[config.mk]
export PLATFORM = asap7
export DESIGN_NAME = rv_pipe_stage
export DESIGN_NICKNAME = d
export VERILOG_FILES = /design/src/rtl/rv64i_pipe_pkg.sv /design/src/rtl/rv_pipe_entry.sv /design/src/rtl/rv_pipe_stage_chk.sv /design/src/rtl/rv_pipe_stage.sv
export SDC_FILE = /design/constraint.sdc
export NUM_CORES = 1
export LEC_CHECK = 0
export BUFFER_PORTS_ARGS = -buffer_cell BUFx3_ASAP7_75t_R
export CAP_MARGIN = 15
export CORE_MARGIN = 1.5
export CORE_UTILIZATION = 45
export CORNER = TC
export DETAILED_ROUTE_END_ITERATION = 10
export GPL_TIMING_DRIVEN = 0
export PLACE_DENSITY_LB_ADDON = 0.05
export SETUP_SLACK_MARGIN = 5.0
export SYNTH_ARGS = -nofsm -noshare
export SYNTH_HDL_FRONTEND = slang
export SYNTH_SLANG_ARGS = --single-unit
[constraint.sdc]
# times in ps, capacitances in fF
create_clock -name clk -period 745 [get_ports clk]
set_clock_uncertainty 10 [all_clocks]
set_input_delay 111.75 -clock clk [delete_from_list [all_inputs] [get_ports clk]]
set_output_delay 111.75 -clock clk [all_outputs]
set_load 10 [all_outputs]
[src/rtl/rv64i_pipe_pkg.sv]
// Shared types and constants for the RV64I inter-stage pipeline registers.
// Covers stage payload layouts, the matching kill masks and the NOP reset payloads.
package rv64i_pipe_pkg;

    localparam int          OCC_W    = 2;
    localparam logic [31:0] INST_NOP = 32'h0000_0013;  // addi x0, x0, 0

    typedef logic [OCC_W-1:0] occ_t;

    typedef struct packed {
        logic [63:0] pc;
        logic [31:0] inst;
    } if_id_payload_t;

    typedef struct packed {
        logic [63:0] pc;
        logic [31:0] inst;
        logic [63:0] imm;
        logic [4:0]  rs1;
        logic [4:0]  rs2;
        logic [4:0]  rd;
        logic        rfile_we;
        logic        pc_we;
        logic        memory_we;
        logic        memory_re;
    } dec_ex_payload_t;

    localparam int IF_ID_W  = $bits(if_id_payload_t);
    localparam int DEC_EX_W = $bits(dec_ex_payload_t);

    // A killed decode/execute beat keeps pc/inst/imm for trace but can no longer write state.
    localparam dec_ex_payload_t DEC_EX_KILL_MASK = '{
        pc: 64'd0, inst: 32'd0, imm: 64'd0, rs1: 5'd0, rs2: 5'd0, rd: 5'h1f,
        rfile_we: 1'b1, pc_we: 1'b1, memory_we: 1'b1, memory_re: 1'b1
    };

    localparam dec_ex_payload_t DEC_EX_NOP = '{
        pc: 64'd0, inst: INST_NOP, imm: 64'd0, rs1: 5'd0, rs2: 5'd0, rd: 5'd0,
        rfile_we: 1'b0, pc_we: 1'b0, memory_we: 1'b0, memory_re: 1'b0
    };

    localparam if_id_payload_t IF_ID_NOP = '{pc: 64'd0, inst: INST_NOP};

endpackage

[src/rtl/rv_pipe_entry.sv]
// One pipeline slot: a valid flag plus payload and killed flag.
// Clear drops the beat but leaves the payload registers untouched.
module rv_pipe_entry #(
    parameter int                 DATA_W    = 64,
    parameter logic [DATA_W-1:0]  RESET_VAL = {DATA_W{1'b0}}
) (
    input  logic              clk,
    input  logic              rst,
    input  logic              clear,
    input  logic              load,
    input  logic [DATA_W-1:0] load_data,
    input  logic              load_killed,
    output logic              valid,
    output logic [DATA_W-1:0] data,
    output logic              killed
);

    // Slot state: clear wins over load; payload only changes on load.
    always_ff @(posedge clk or negedge rst) begin
        if (!rst) begin
            valid  <= 1'b0;
            data   <= RESET_VAL;
            killed <= 1'b0;
        end else if (clear) begin
            valid  <= 1'b0;
        end else if (load) begin
            valid  <= 1'b1;
            data   <= load_data;
            killed <= load_killed;
        end
    end

endmodule

[src/rtl/rv_pipe_stage_chk.sv]
// Simulation-only structural checks for rv_pipe_stage occupancy bookkeeping.
module rv_pipe_stage_chk
    import rv64i_pipe_pkg::*;
(
    input logic clk,
    input logic rst,
    input logic main_valid,
    input logic skid_valid,
    input occ_t occupancy
);

    a_skid_behind_main: assert property (@(posedge clk) disable iff (!rst) skid_valid |-> main_valid);
    a_occ_range:        assert property (@(posedge clk) disable iff (!rst) occupancy != 2'd3);

endmodule

[src/rtl/rv_pipe_stage.sv]
// Generic valid/ready pipeline register with kill, flush and optional skid entry.
// Holds only the steering; storage lives in rv_pipe_entry instances.
module rv_pipe_stage
    import rv64i_pipe_pkg::*;
#(
    parameter int                DATA_W    = 64,
    parameter logic [DATA_W-1:0] RESET_VAL = {DATA_W{1'b0}},
    parameter logic [DATA_W-1:0] KILL_MASK = {DATA_W{1'b0}},
    parameter int                SKID      = 1
) (
    input  logic              clk,
    input  logic              rst,
    input  logic              in_valid,
    output logic              in_ready,
    input  logic [DATA_W-1:0] in_data,
    input  logic              in_kill,
    input  logic              flush,
    output logic              out_valid,
    input  logic              out_ready,
    output logic [DATA_W-1:0] out_data,
    output logic              out_killed,
    output occ_t              occupancy
);

    logic              main_valid_s;
    logic              skid_valid_s;
    logic              main_load_s;
    logic              main_clear_s;
    logic [DATA_W-1:0] main_src_data_s;
    logic              main_src_killed_s;
    logic [DATA_W-1:0] store_data_s;
    logic              accept_s;
    logic              retire_s;

    assign store_data_s = in_kill ? (in_data & ~KILL_MASK) : in_data;
    assign accept_s     = in_valid & in_ready;
    assign retire_s     = main_valid_s & out_ready;

    rv_pipe_entry #(.DATA_W(DATA_W), .RESET_VAL(RESET_VAL)) u_main (
        .clk         (clk),
        .rst         (rst),
        .clear       (main_clear_s),
        .load        (main_load_s),
        .load_data   (main_src_data_s),
        .load_killed (main_src_killed_s),
        .valid       (main_valid_s),
        .data        (out_data),
        .killed      (out_killed)
    );

    generate
        if (SKID != 0) begin : g_skid
            logic              skid_load_s;
            logic              skid_clear_s;
            logic              skid_next_s;
            logic              ready_r;
            logic [DATA_W-1:0] skid_data_s;
            logic              skid_killed_s;

            // Steering: flush drops everything; a held skid beat refills main on retire.
            always_comb begin
                main_load_s       = 1'b0;
                main_clear_s      = 1'b0;
                main_src_data_s   = store_data_s;
                main_src_killed_s = in_kill;
                skid_load_s       = 1'b0;
                skid_clear_s      = 1'b0;
                if (flush) begin
                    main_clear_s = 1'b1;
                    skid_clear_s = 1'b1;
                end else if (skid_valid_s) begin
                    if (retire_s) begin
                        main_load_s       = 1'b1;
                        main_src_data_s   = skid_data_s;
                        main_src_killed_s = skid_killed_s;
                        skid_clear_s      = 1'b1;
                    end else begin
                        main_load_s = 1'b0;
                    end
                end else if (accept_s) begin
                    if (main_valid_s && !retire_s) begin
                        skid_load_s = 1'b1;
                    end else begin
                        main_load_s = 1'b1;
                    end
                end else if (retire_s) begin
                    main_clear_s = 1'b1;
                end else begin
                    main_clear_s = 1'b0;
                end
            end

            // Next skid occupancy, used to register upstream ready.
            always_comb begin
                skid_next_s = skid_valid_s;
                if (skid_clear_s) begin
                    skid_next_s = 1'b0;
                end else if (skid_load_s) begin
                    skid_next_s = 1'b1;
                end else begin
                    skid_next_s = skid_valid_s;
                end
            end

            // Registered upstream ready: low in reset, high whenever the skid slot is free.
            always_ff @(posedge clk or negedge rst) begin
                if (!rst) begin
                    ready_r <= 1'b0;
                end else begin
                    ready_r <= ~skid_next_s;
                end
            end

            rv_pipe_entry #(.DATA_W(DATA_W), .RESET_VAL(RESET_VAL)) u_skid (
                .clk         (clk),
                .rst         (rst),
                .clear       (skid_clear_s),
                .load        (skid_load_s),
                .load_data   (store_data_s),
                .load_killed (in_kill),
                .valid       (skid_valid_s),
                .data        (skid_data_s),
                .killed      (skid_killed_s)
            );

            assign in_ready = ready_r;
        end else begin : g_single
            // Single slot: accept refills main, retire alone empties it.
            always_comb begin
                main_load_s       = 1'b0;
                main_clear_s      = 1'b0;
                main_src_data_s   = store_data_s;
                main_src_killed_s = in_kill;
                if (flush) begin
                    main_clear_s = 1'b1;
                end else if (accept_s) begin
                    main_load_s = 1'b1;
                end else if (retire_s) begin
                    main_clear_s = 1'b1;
                end else begin
                    main_load_s = 1'b0;
                end
            end

            assign skid_valid_s = 1'b0;
            assign in_ready     = ~main_valid_s | out_ready;
        end
    endgenerate

    assign out_valid = main_valid_s;
    assign occupancy = {1'b0, main_valid_s} + {1'b0, skid_valid_s};

    rv_pipe_stage_chk u_chk (
        .clk        (clk),
        .rst        (rst),
        .main_valid (main_valid_s),
        .skid_valid (skid_valid_s),
        .occupancy  (occupancy)
    );

endmodule

==> results of run 1 <==
[stage by stage]
stage                     setup WS, ps  cells  cell area [sq um]  util, %
after floorplan                    424    893                121        -
after global placement             395   1145                136     54.5
after detailed placement           395   1147                137     54.8
after CTS                          304   1179                142     57.0
after global routing               293   1179                142     57.0
final                              304   1179                142     57.0
[cells by family after synthesis]
family | after synthesis | synth area share (%)
buffers and inverters | 222 | 12.3
AO/OA/AOI/OAI | 201 | 25.4
XOR/XNOR | 1 | 0.140
other | 1 | 0.0381
AND/OR/NAND/NOR | 203 | 18.3
flip-flops | 133 | 43.9
[Yosys cell counts, drive strengths merged]
library cell	number	area share [%]
AND4	65	5.8
AND5	1	0.25
AO21	68	5.2
AO31	66	13
AOI21	67	6.8
BUF	88	7.1
DFFASRHQN	133	44
INV	134	5.2
NAND2	1	0.076
NAND3	1	0.14
NOR2	69	5.4
OR4	1	0.089
OR5	65	6.6
TIEHI	1	0.038
XOR2	1	0.14
[power by group]
part	switching, W	internal [W]	total [W]
Sequential	0.0000358	0.000259	0.000294
Combinational	0.000151	0.0000943	0.000246
Clock	0.0000960	0.000111	0.000207
[final cells by class]
type / count / area, sq um / area share, %
flip-flops and latches: 133 / 50.4 / 35.5
well taps: 116 / 3.38 / 2.38
plain buffers: 88 / 8.16 / 5.75
tie cells: 133 / 5.82 / 4.09
multi-input cells: 405 / 50.3 / 35.4
inverters: 134 / 5.92 / 4.17
repair buffers: 138 / 12.8 / 9.00
clock inverters: 12 / 1.57 / 1.11
clock buffers: 20 / 3.72 / 2.62
[routing by layer]
metal | GRT usage [%] | share of wire (%) | vias up
M1 | - | - | 3114
M2 | 20.9 | 39 | 4668
M3 | 17.5 | 48 | 501
M4 | 2.99 | 9.4 | 92
M5 | 2.41 | 3.4 | 0
M6 | 0 | 0 | 0
M7 | 0 | 0 | -
[worst paths after layout]
kind	startpoint	endpoint	slack [ps]	cells after the start
worst min-delay path	rst	g_skid.u_skid.data[4]$_DFFE_PN0P_	30	1
min in group clk	in_data[37]	g_skid.u_skid.data[37]$_DFFE_PN0P_	35	2
worst max register to register	u_main.valid$_DFFE_PN0P_	u_main.data[14]$_DFFE_PN0P_	467	7
worst min register to register	u_main.data[1]$_DFFE_PN0P_	u_main.data[1]$_DFFE_PN0P_	47	1
worst max-delay path	u_main.valid$_DFFE_PN0P_	occupancy[0]	304	5
max in group asynchronous	rst	u_main.data[40]$_DFFE_PN0P_	551	3
[sequential cells by signal, indices dropped and copies added (netlist names)]
| register | flops |
|---|---|
| g_skid.u_skid.data | 64 |
| u_main.data | 64 |
| g_skid.u_skid.killed | 1 |
| g_skid.u_skid.valid | 1 |
| in_ready | 1 |
| u_main.killed | 1 |
| u_main.valid | 1 |
[cell usage in the layout (no fill, tap or decap), drive strengths merged]
cell type,instances
DFFASRHQN,133
BUF,246
AND4,65
AOI21,67
NAND3,1
XOR2,1
TIEHI,133
NOR2,69
AO31,66
OR4,1
AO21,68
NAND2,1
INV,144
OR5,65
AND5,1
CKINVDC,2
[worst max-delay path: stages (launching register included)]
cell and delay [ps]:
DFFASRHQNx1 60, BUFx6f 28, BUFx2 35, BUFx2 39, XOR2x2 39, BUFx3 30
==> results.sh, run 1 <==
export IMPL_start_kind="flip-flop"
export IMPL_die_h_microns=19.0
export IMPL_syn_to_final_growth_pct=23.7
export IMPL_max_cap_violations=0
export IMPL_peakVddDrop_uv=1840
export IMPL_max_slew_worst_pin_slew_ps=127
export IMPL_hp_class="in -> async"
export IMPL_num_rows=58
export IMPL_crit_path_end_kind="primary output"
export IMPL_core_area_sq_um=249
export IMPL_postCtsSetupRepairBufs=0
export IMPL_synth_seq_area_share_pct=43.9
export IMPL_wl_m3_mm=1.29
export IMPL_worstPathArrival_ps=319
export IMPL_maxSlewViolCount=0
export IMPL_ys_types=22
export IMPL_holdWs_ps=29.9
export IMPL_clock_path_buffers=2
export IMPL_synth_cells=761
export IMPL_crit_fanout=10
export IMPL_p_leak_nw=95.3
export IMPL_drc=0
export IMPL_cts_root_buffer="BUFx4"
export IMPL_drt_pre_antenna_iters=4
export IMPL_antenna_diode_count=0
export IMPL_grt_use_total_pct=8.93
export IMPL_hpwl_mm=1.92
export IMPL_die_w_microns=19.0
export IMPL_cts_tree="built"
export IMPL_period_minus_slack_ps=441
export IMPL_setup_tns_ps=0
export IMPL_ctsResizeCount=0
export IMPL_path_class="reg -> out"
export IMPL_clock_sinks=133
export IMPL_die_area_sq_um=360
export IMPL_ys_warn_count=1
export IMPL_clk_pin_slew_ps=16
export IMPL_wirelength_m2_mm=1.04
export IMPL_max_freq_mhz=2270
export IMPL_via_per_inst=7.10
export IMPL_hold_buffers=0
export IMPL_hold_viol_final=0
export IMPL_cts_htree_levels=4
export IMPL_io_buffers=136
export IMPL_vias=8375
export IMPL_fin_crit_sh_pct=59.1
export IMPL_setup_viol=0
export IMPL_overflow=0
export IMPL_cts_made_buffers=17
export IMPL_n_fill_cell=1383
export IMPL_grt_max_degree=54
export IMPL_rsz0062_at_grt="false"
export IMPL_drive_gt1_share_pct=31.1
export IMPL_status="completed"
export IMPL_syn_avg_cell_area_sq_um=0.151
export IMPL_start_util_pct=46.0
export IMPL_worstPathRequired_ps=623
export IMPL_wl_m4_microns=252
export IMPL_finalWirelength_mm=2.67
export IMPL_syn_area_sq_um=115
export IMPL_yosys_register_bits=133
export IMPL_drt_iter0_drc=144
export IMPL_routedWlPerCell_microns=2.27
export IMPL_slew_headroom_pct=60.4
export IMPL_routabilityCongestion=0.548
export IMPL_grt_pass1_vias=7683
export IMPL_grt_pass1_wl_mm=4.15
export IMPL_powerDensity_mw_per_mm2=5260
export IMPL_p_total_w=0.000747
export IMPL_final_net_count=1120
export IMPL_worstSkewPairLatency_ps=84
export IMPL_postRouteAntennaNets=0
export IMPL_num_io_pins=139
No activity file was read; power rests on OpenSTA's default activity.
==> run 2: changes to the inputs <==
==> constraint.sdc (replaced) <==
# times in ps, capacitances in fF
create_clock -name clk -period 444 [get_ports clk]
set_clock_uncertainty 10 [all_clocks]
set_input_delay 66.6 -clock clk [delete_from_list [all_inputs] [get_ports clk]]
set_output_delay 66.6 -clock clk [all_outputs]
set_load 10 [all_outputs]
==> run 2 against run 1 <==
Core utilization up 2.0 points; first-iteration DRC count is 9.7% higher; worst setup slack got worse by 260 ps; design area up 3.4%; global-route usage grew 0.14 points; flip-flop and latch count is the same; sequential share of layout area decreased by 1.2 points; via count grew 3.2%; cell count rose by 5.7%; routed wire length up 1.6%; sequential power grew 68%; critical path type unchanged.
==> results.sh, run 2 (synthesized netlist as in run 1, its figures left out) <==
export IMPL_status="completed"
export IMPL_io_buffers=136
export IMPL_final_common_cell="BUFx3"
export IMPL_peakVddDrop_uv=3030
export IMPL_routabilityCongestion=0.548
export IMPL_ff2ff_path_depth=6
export IMPL_clk_pin_slew_ps=18
export IMPL_num_rows=58
export IMPL_drt_iter0_drc=158
export IMPL_reg_largest_list="g_skid.u_skid.data x64, u_main.data x64"
export IMPL_max_cap_violations=0
export IMPL_setup_tns_ps=0
export IMPL_multi_input_area_sq_um=50.3
export IMPL_final_util_pct=58.9
export IMPL_dp_slack_ps=139
export IMPL_powerDensity_mw_per_mm2=8600
export IMPL_routedWlPerCell_microns=2.18
export IMPL_crit_fanout=10
export IMPL_drc=0
export IMPL_maxSlewViolCount=0
export IMPL_grt_max_degree=54
export IMPL_instances_no_fill=1246
export IMPL_grt_pass1_vias=8028
export IMPL_rr_startpoint="u_main.valid$_DFFE_PN0P_"
export IMPL_worstSkewPairLatency_ps=84
export IMPL_crit_start="u_main.valid$_DFFE_PN0P_"
export IMPL_hpwl_mm=1.92
export IMPL_vias=8643
export IMPL_fin_ws_ps=47.1
export IMPL_hold_start="in_data[37]"
export IMPL_cts_made_buffers=17
export IMPL_most_common_layout_cells="174 x BUFx3, 133 x DFFASRHQNx1, 133 x TIEHIx1"
export IMPL_antenna_diode_count=0
export IMPL_clock_sinks=133
export IMPL_num_io_pins=139
export IMPL_worstPathRequired_ps=367
export IMPL_cts_htree_levels=4
export IMPL_clock_path_buffers=2
export IMPL_syn_to_final_growth_pct=28.0
export IMPL_ff_latch_area_sq_um=50.4
export IMPL_max_freq_mhz=2520
export IMPL_die_area_sq_um=360
export IMPL_cts_root_buffer="BUFx4"
export IMPL_via_per_inst=6.94
export IMPL_start_kind="flip-flop"
export IMPL_dp_cells=1147
export IMPL_die_h_microns=19.0
export IMPL_r2r_slack_ps=166
export IMPL_period_minus_slack_ps=397
export IMPL_hp_class="in -> reg"
export IMPL_die_w_microns=19.0
export IMPL_setup_viol=0
export IMPL_n_fill_cell=1378
export IMPL_crit_end="occupancy[0]"
export IMPL_max_slew_worst_pin_slew_ps=124
export IMPL_finalWirelength_mm=2.72
export IMPL_overflow=0
export IMPL_p_leak_nw=99.9
export IMPL_postRouteAntennaNets=0
export IMPL_path_class="reg -> out"
export IMPL_drt_pre_antenna_iters=3
export IMPL_start_util_pct=46.0
export IMPL_crit_path_end_kind="primary output"
export IMPL_drive_gt1_share_pct=35.2
export IMPL_grt_use_total_pct=9.07
export IMPL_final_net_count=1187
export IMPL_cts_tree="built"
export IMPL_core_area_sq_um=249
export IMPL_hold_viol_final=0
export IMPL_worstPathArrival_ps=320
export IMPL_rsz0062_at_grt="false"
export IMPL_p_total_w=0.00126
export IMPL_r2r_end="u_main.data[14]$_DFFE_PN0P_"
export IMPL_grt_pass1_wl_mm=4.24
export IMPL_fin_crit_sh_pct=89.4
export IMPL_slew_headroom_pct=61.3
-- run 2: cell count changes in the layout (fill, tap and decap cells not counted), sizes merged --
cell,previous run,this run
BUF,246,313
-- run 2: how the worst min path moves through the flow --
stage                                                     to  cells past startpoint
final                     g_skid.u_skid.data[37]$_DFFE_PN0P_                      3
after global routing      g_skid.u_skid.data[37]$_DFFE_PN0P_                      3
after CTS                  g_skid.u_skid.data[3]$_DFFE_PN0P_                      2
after detailed placement         u_main.data[14]$_DFFE_PN0P_                      1
after global placement           u_main.data[14]$_DFFE_PN0P_                      1
after floorplan            g_skid.u_skid.data[0]$_DFFE_PN0P_                      0
-- run 2: timing repair --
action	4_1_cts	5_1_grt
hold buffers	66	1
endpoints found under the hold margin	108	1
setup buffers	0	0
resized for setup	0	0
-- run 2: final cells by class --
| type | count | area share [%] |
|---|---|---|
| buffer | 88 | 5.55 |
| clock buffer | 20 | 2.53 |
| clock inverter | 12 | 1.07 |
| inverter | 134 | 4.03 |
| multi-input combinational | 405 | 34.2 |
| sequential | 133 | 34.3 |
| tap | 116 | 2.30 |
| tie | 133 | 3.96 |
| timing repair buffer | 205 | 12.0 |
-- run 2: layer usage --
layer | wire (microns) | part of all wire, % | GRT usage, %
M2 | 1060 | 39 | 21.2
M3 | 1330 | 49 | 18.2
M4 | 237 | 8.7 | 2.76
M5 | 87 | 3.2 | 2.24
M6 | 0 | 0 | 0
M7 | 0 | 0 | 0
-- run 2: critical path, cell delays in order, from the launching register on --
cell,delay [ps]
DFFASRHQNx1,60
BUFx6f,28
BUFx2,36
BUFx2,39
XOR2x2,39
BUFx3,30
-- run 2: through the flow --
step	hold WS [ps]	instance area, sq um
5_1_grt	1.88	147
3_5_place_dp	48.3	137
4_1_cts	1.99	147
6_report	6.99	147
3_3_place_gp	47.8	136
2_1_floorplan	35.4	121
-- run 2: power breakdown --
part	internal [W]	switching, W
registers	0.000434	0.0000601
logic	0.000166	0.000257
clock network	0.000186	0.000162
==> run 3: changes to the inputs <==
--- a/config.mk
+++ b/config.mk
@@ -5,6 +5,7 @@
 export SDC_FILE = /design/constraint.sdc
 export NUM_CORES = 1
 export LEC_CHECK = 0
+export ABC_AREA = 1
 export BUFFER_PORTS_ARGS = -buffer_cell BUFx3_ASAP7_75t_R
 export CAP_MARGIN = 15
 export CORE_MARGIN = 1.5
==> run 3 against run 2 <==
Flip-flop and latch count did not move; core utilization up 0.051 points; non-clock buffer count shrank 21; combinational power increased by 13%; design area increased by 0.43%; count of clock-buffer cells in the layout grew 1; power is 5.1% higher; critical path type unchanged; largest cell class is now multi-input combinational cells; highest routed layer unchanged.
==> results.sh, run 3 <==
export IMPL_swShare_pct=38.3
export IMPL_p_leak_nw=101
export IMPL_die_area_sq_um=362
export IMPL_yosysTopAreaCellShare_pct=43.6
export IMPL_clk_pin_slew_ps=17
export IMPL_hold_viol_final=0
export IMPL_rr_startpoint="g_skid.u_skid.valid$_DFF_PN0_"
export IMPL_worstPathArrival_ps=244
export IMPL_via_per_inst=6.32
export IMPL_most_common_layout_cells="156 x BUFx3, 137 x INVx1, 133 x NOR2x1, 133 x DFFASRHQNx1, 133 x TIEHIx1"
export IMPL_start_util_pct=46.2
export IMPL_yosys_register_bits=133
export IMPL_rsz0062_at_grt="false"
export IMPL_drive_gt1_share_pct=26.4
export IMPL_holdPathStages=4
export IMPL_synthArstFlopShare_pct=100
export IMPL_io_buffers=138
export IMPL_reg_largest_list="g_skid.u_skid.data x64, u_main.data x64"
export IMPL_pwr_share_clk_pct=26.8
export IMPL_start_kind="flip-flop"
export IMPL_n_fill_cell=1417
export IMPL_drt_iter0_drc=122
export IMPL_drt_pre_antenna_iters=4
export IMPL_synth_seq_area_share_pct=43.6
export IMPL_slew_headroom_pct=64.7
export IMPL_status="completed"
export IMPL_ys_types=23
export IMPL_max_freq_mhz=3120
export IMPL_final_common_cell="BUFx3"
export IMPL_clock_sinks=133
export IMPL_die_w_microns=19.0
export IMPL_vias=8186
export IMPL_synthMostInstantiatedCell="INVx1"
export IMPL_crit_start="g_skid.u_skid.valid$_DFF_PN0_"
export IMPL_grt_pass1_vias=7756
export IMPL_synth_cells=808
export IMPL_r2r_end="g_skid.u_skid.data[54]$_DFFE_PN0P_"
export IMPL_crit_fanout=5
export IMPL_grt_use_total_pct=8.59
export IMPL_num_rows=58
export IMPL_die_h_microns=19.0
export IMPL_ys_warn_count=1
export IMPL_intPower_w=0.000820
export IMPL_ctsResizeCount=0
export IMPL_cts_tree="built"
export IMPL_powerDensity_mw_per_mm2=9000
export IMPL_final_net_count=1237
export IMPL_fin_crit_sh_pct=72.1
export IMPL_max_cap_violations=0
export IMPL_syn_avg_cell_area_sq_um=0.143
export IMPL_worstPathRequired_ps=367
export IMPL_pwr_share_seq_pct=37.2
export IMPL_synth_top_area_cell="DFFASRHQNx1"
export IMPL_grt_pass1_wl_mm=4.04
export IMPL_hp_class="in -> reg"
export IMPL_yosys_top_cells_area="DFFASRHQNx1 44%, OAI21x1 13%, NOR2x1 10%"
export IMPL_overflow=0
export IMPL_hpwl_mm=1.82
export IMPL_routedWlPerCell_microns=1.95
export IMPL_finalWirelength_mm=2.53
export IMPL_setup_viol=0
export IMPL_cts_made_buffers=17
export IMPL_cts_root_buffer="BUFx4"
export IMPL_crit_end="occupancy[0]"
export IMPL_ys_flop_type="DFFASRHQNx1"
export IMPL_r2r_slack_ps=148
export IMPL_holdWs_ps=8.83
export IMPL_cts_htree_levels=4
export IMPL_setup_tns_ps=0
export IMPL_routabilityCongestion=0.548
export IMPL_core_area_sq_um=250
export IMPL_crit_path_end_kind="primary output"
export IMPL_pwr_share_comb_pct=36.1
export IMPL_syn_to_final_growth_pct=27.8
export IMPL_worstSkewPairLatency_ps=84
export IMPL_synth_common_cells="137 x INVx1, 133 x DFFASRHQNx1, 133 x NOR2x1"
export IMPL_antenna_diode_count=0
export IMPL_max_slew_worst_pin_slew_ps=113
export IMPL_maxSlewViolCount=0
export IMPL_path_class="reg -> out"
export IMPL_peakVddDrop_uv=3730
export IMPL_final_util_pct=59.0
export IMPL_period_minus_slack_ps=320
export IMPL_grt_max_degree=55
export IMPL_num_io_pins=139
export IMPL_drc=0
export IMPL_postRouteAntennaNets=0
export IMPL_ff2ff_path_depth=7
export IMPL_p_sw_w=0.000508
export IMPL_syn_area_sq_um=116
export IMPL_clock_path_buffers=2
run 3: changes by cell type after synthesis, moves of 11 or more:
cell     change
BUFx2       -14
BUFx6f      +11
OAI21x1    +131
AND4x1      -65
BUFx3       -20
NOR2x1      +66
OR5x1       -65
NAND3x1     +65
AO31x2      -66
run 3: worst min-delay path by stage:
stage / start / end / slack (ps)
CTS: in_data[38] / g_skid.u_skid.data[38]$_DFFE_PN0P_ / 6
detailed placement: g_skid.u_skid.killed$_DFFE_PN0P_ / g_skid.u_skid.killed$_DFFE_PN0P_ / 61
global route: in_data[36] / g_skid.u_skid.data[36]$_DFFE_PN0P_ / 4
finish: in_data[38] / g_skid.u_skid.data[38]$_DFFE_PN0P_ / 9
global placement: g_skid.u_skid.data[49]$_DFFE_PN0P_ / g_skid.u_skid.data[49]$_DFFE_PN0P_ / 60
floorplan: rst / g_skid.u_skid.data[0]$_DFFE_PN0P_ / 35
run 3: layer usage:
metal | vias up | routed length [microns] | GRT usage, %
M1 | 3146 | - | -
M7 | - | 0 | 0
M5 | 0 | 73 | 2.24
M6 | 0 | 0 | 0
M2 | 4572 | 1050 | 20.7
M3 | 383 | 1220 | 16.7
M4 | 85 | 187 | 2.47
run 3: power groups by stage:
stage               Clock [W]  Combinational (W)  Sequential [W]
finish               0.000356           0.000479        0.000494
global route         0.000372           0.000501        0.000499
CTS                  0.000360           0.000483        0.000494
detailed placement          0           0.000472        0.000501
global placement            0           0.000467        0.000501
floorplan                   0           0.000374        0.000495
run 3: timing repair:
item | 4_1_cts | 5_1_grt
hold buffers | 68 | 0
hold endpoints to repair | 93 | 0
setup buffers | 0 | 0
run 3: cell type report:
| cell class | count | area, sq um | area share [%] |
|---|---|---|---|
| well taps | 116 | 3.38 | 2.29 |
| multi-input cells | 471 | 52.2 | 35.4 |
| plain buffers | 64 | 6.74 | 4.56 |
| clock inverters | 10 | 0.846 | 0.573 |
| tie cells | 133 | 5.82 | 3.94 |
| inverters | 139 | 6.12 | 4.15 |
| flip-flops and latches | 133 | 50.4 | 34.2 |
| repair buffers | 208 | 17.9 | 12.1 |
| clock buffers | 21 | 4.16 | 2.81 |
run 3: through the flow:
stage          total power (W)  setup WS [ps]  std cells  instance area, sq um
3_5_place_dp          0.000973            149       1196                   138
4_1_cts                0.00134            121       1295                   148
5_1_grt                0.00137            113       1295                   148
3_3_place_gp          0.000967            151       1194                   137
2_1_floorplan         0.000869            171        940                   121
6_report               0.00133            124       1295                   148
run 3: worst max-delay path, cell delays in order (launching register included):
cell	delay [ps]
DFFASRHQNx1	84
XOR2x2	44
BUFx3	30
run 3: logic make-up after synthesis:
| kind of cell | Yosys count | synth area share (%) |
|---|---|---|
| buffers and inverters | 203 | 11.1 |
| other | 1 | 0.0379 |
| xor gates and xnor gates | 1 | 0.139 |
| DFF | 133 | 43.6 |
| and+or+nand+nor | 207 | 20.2 |
| AOI/OAI and AO/OA | 263 | 24.9 |
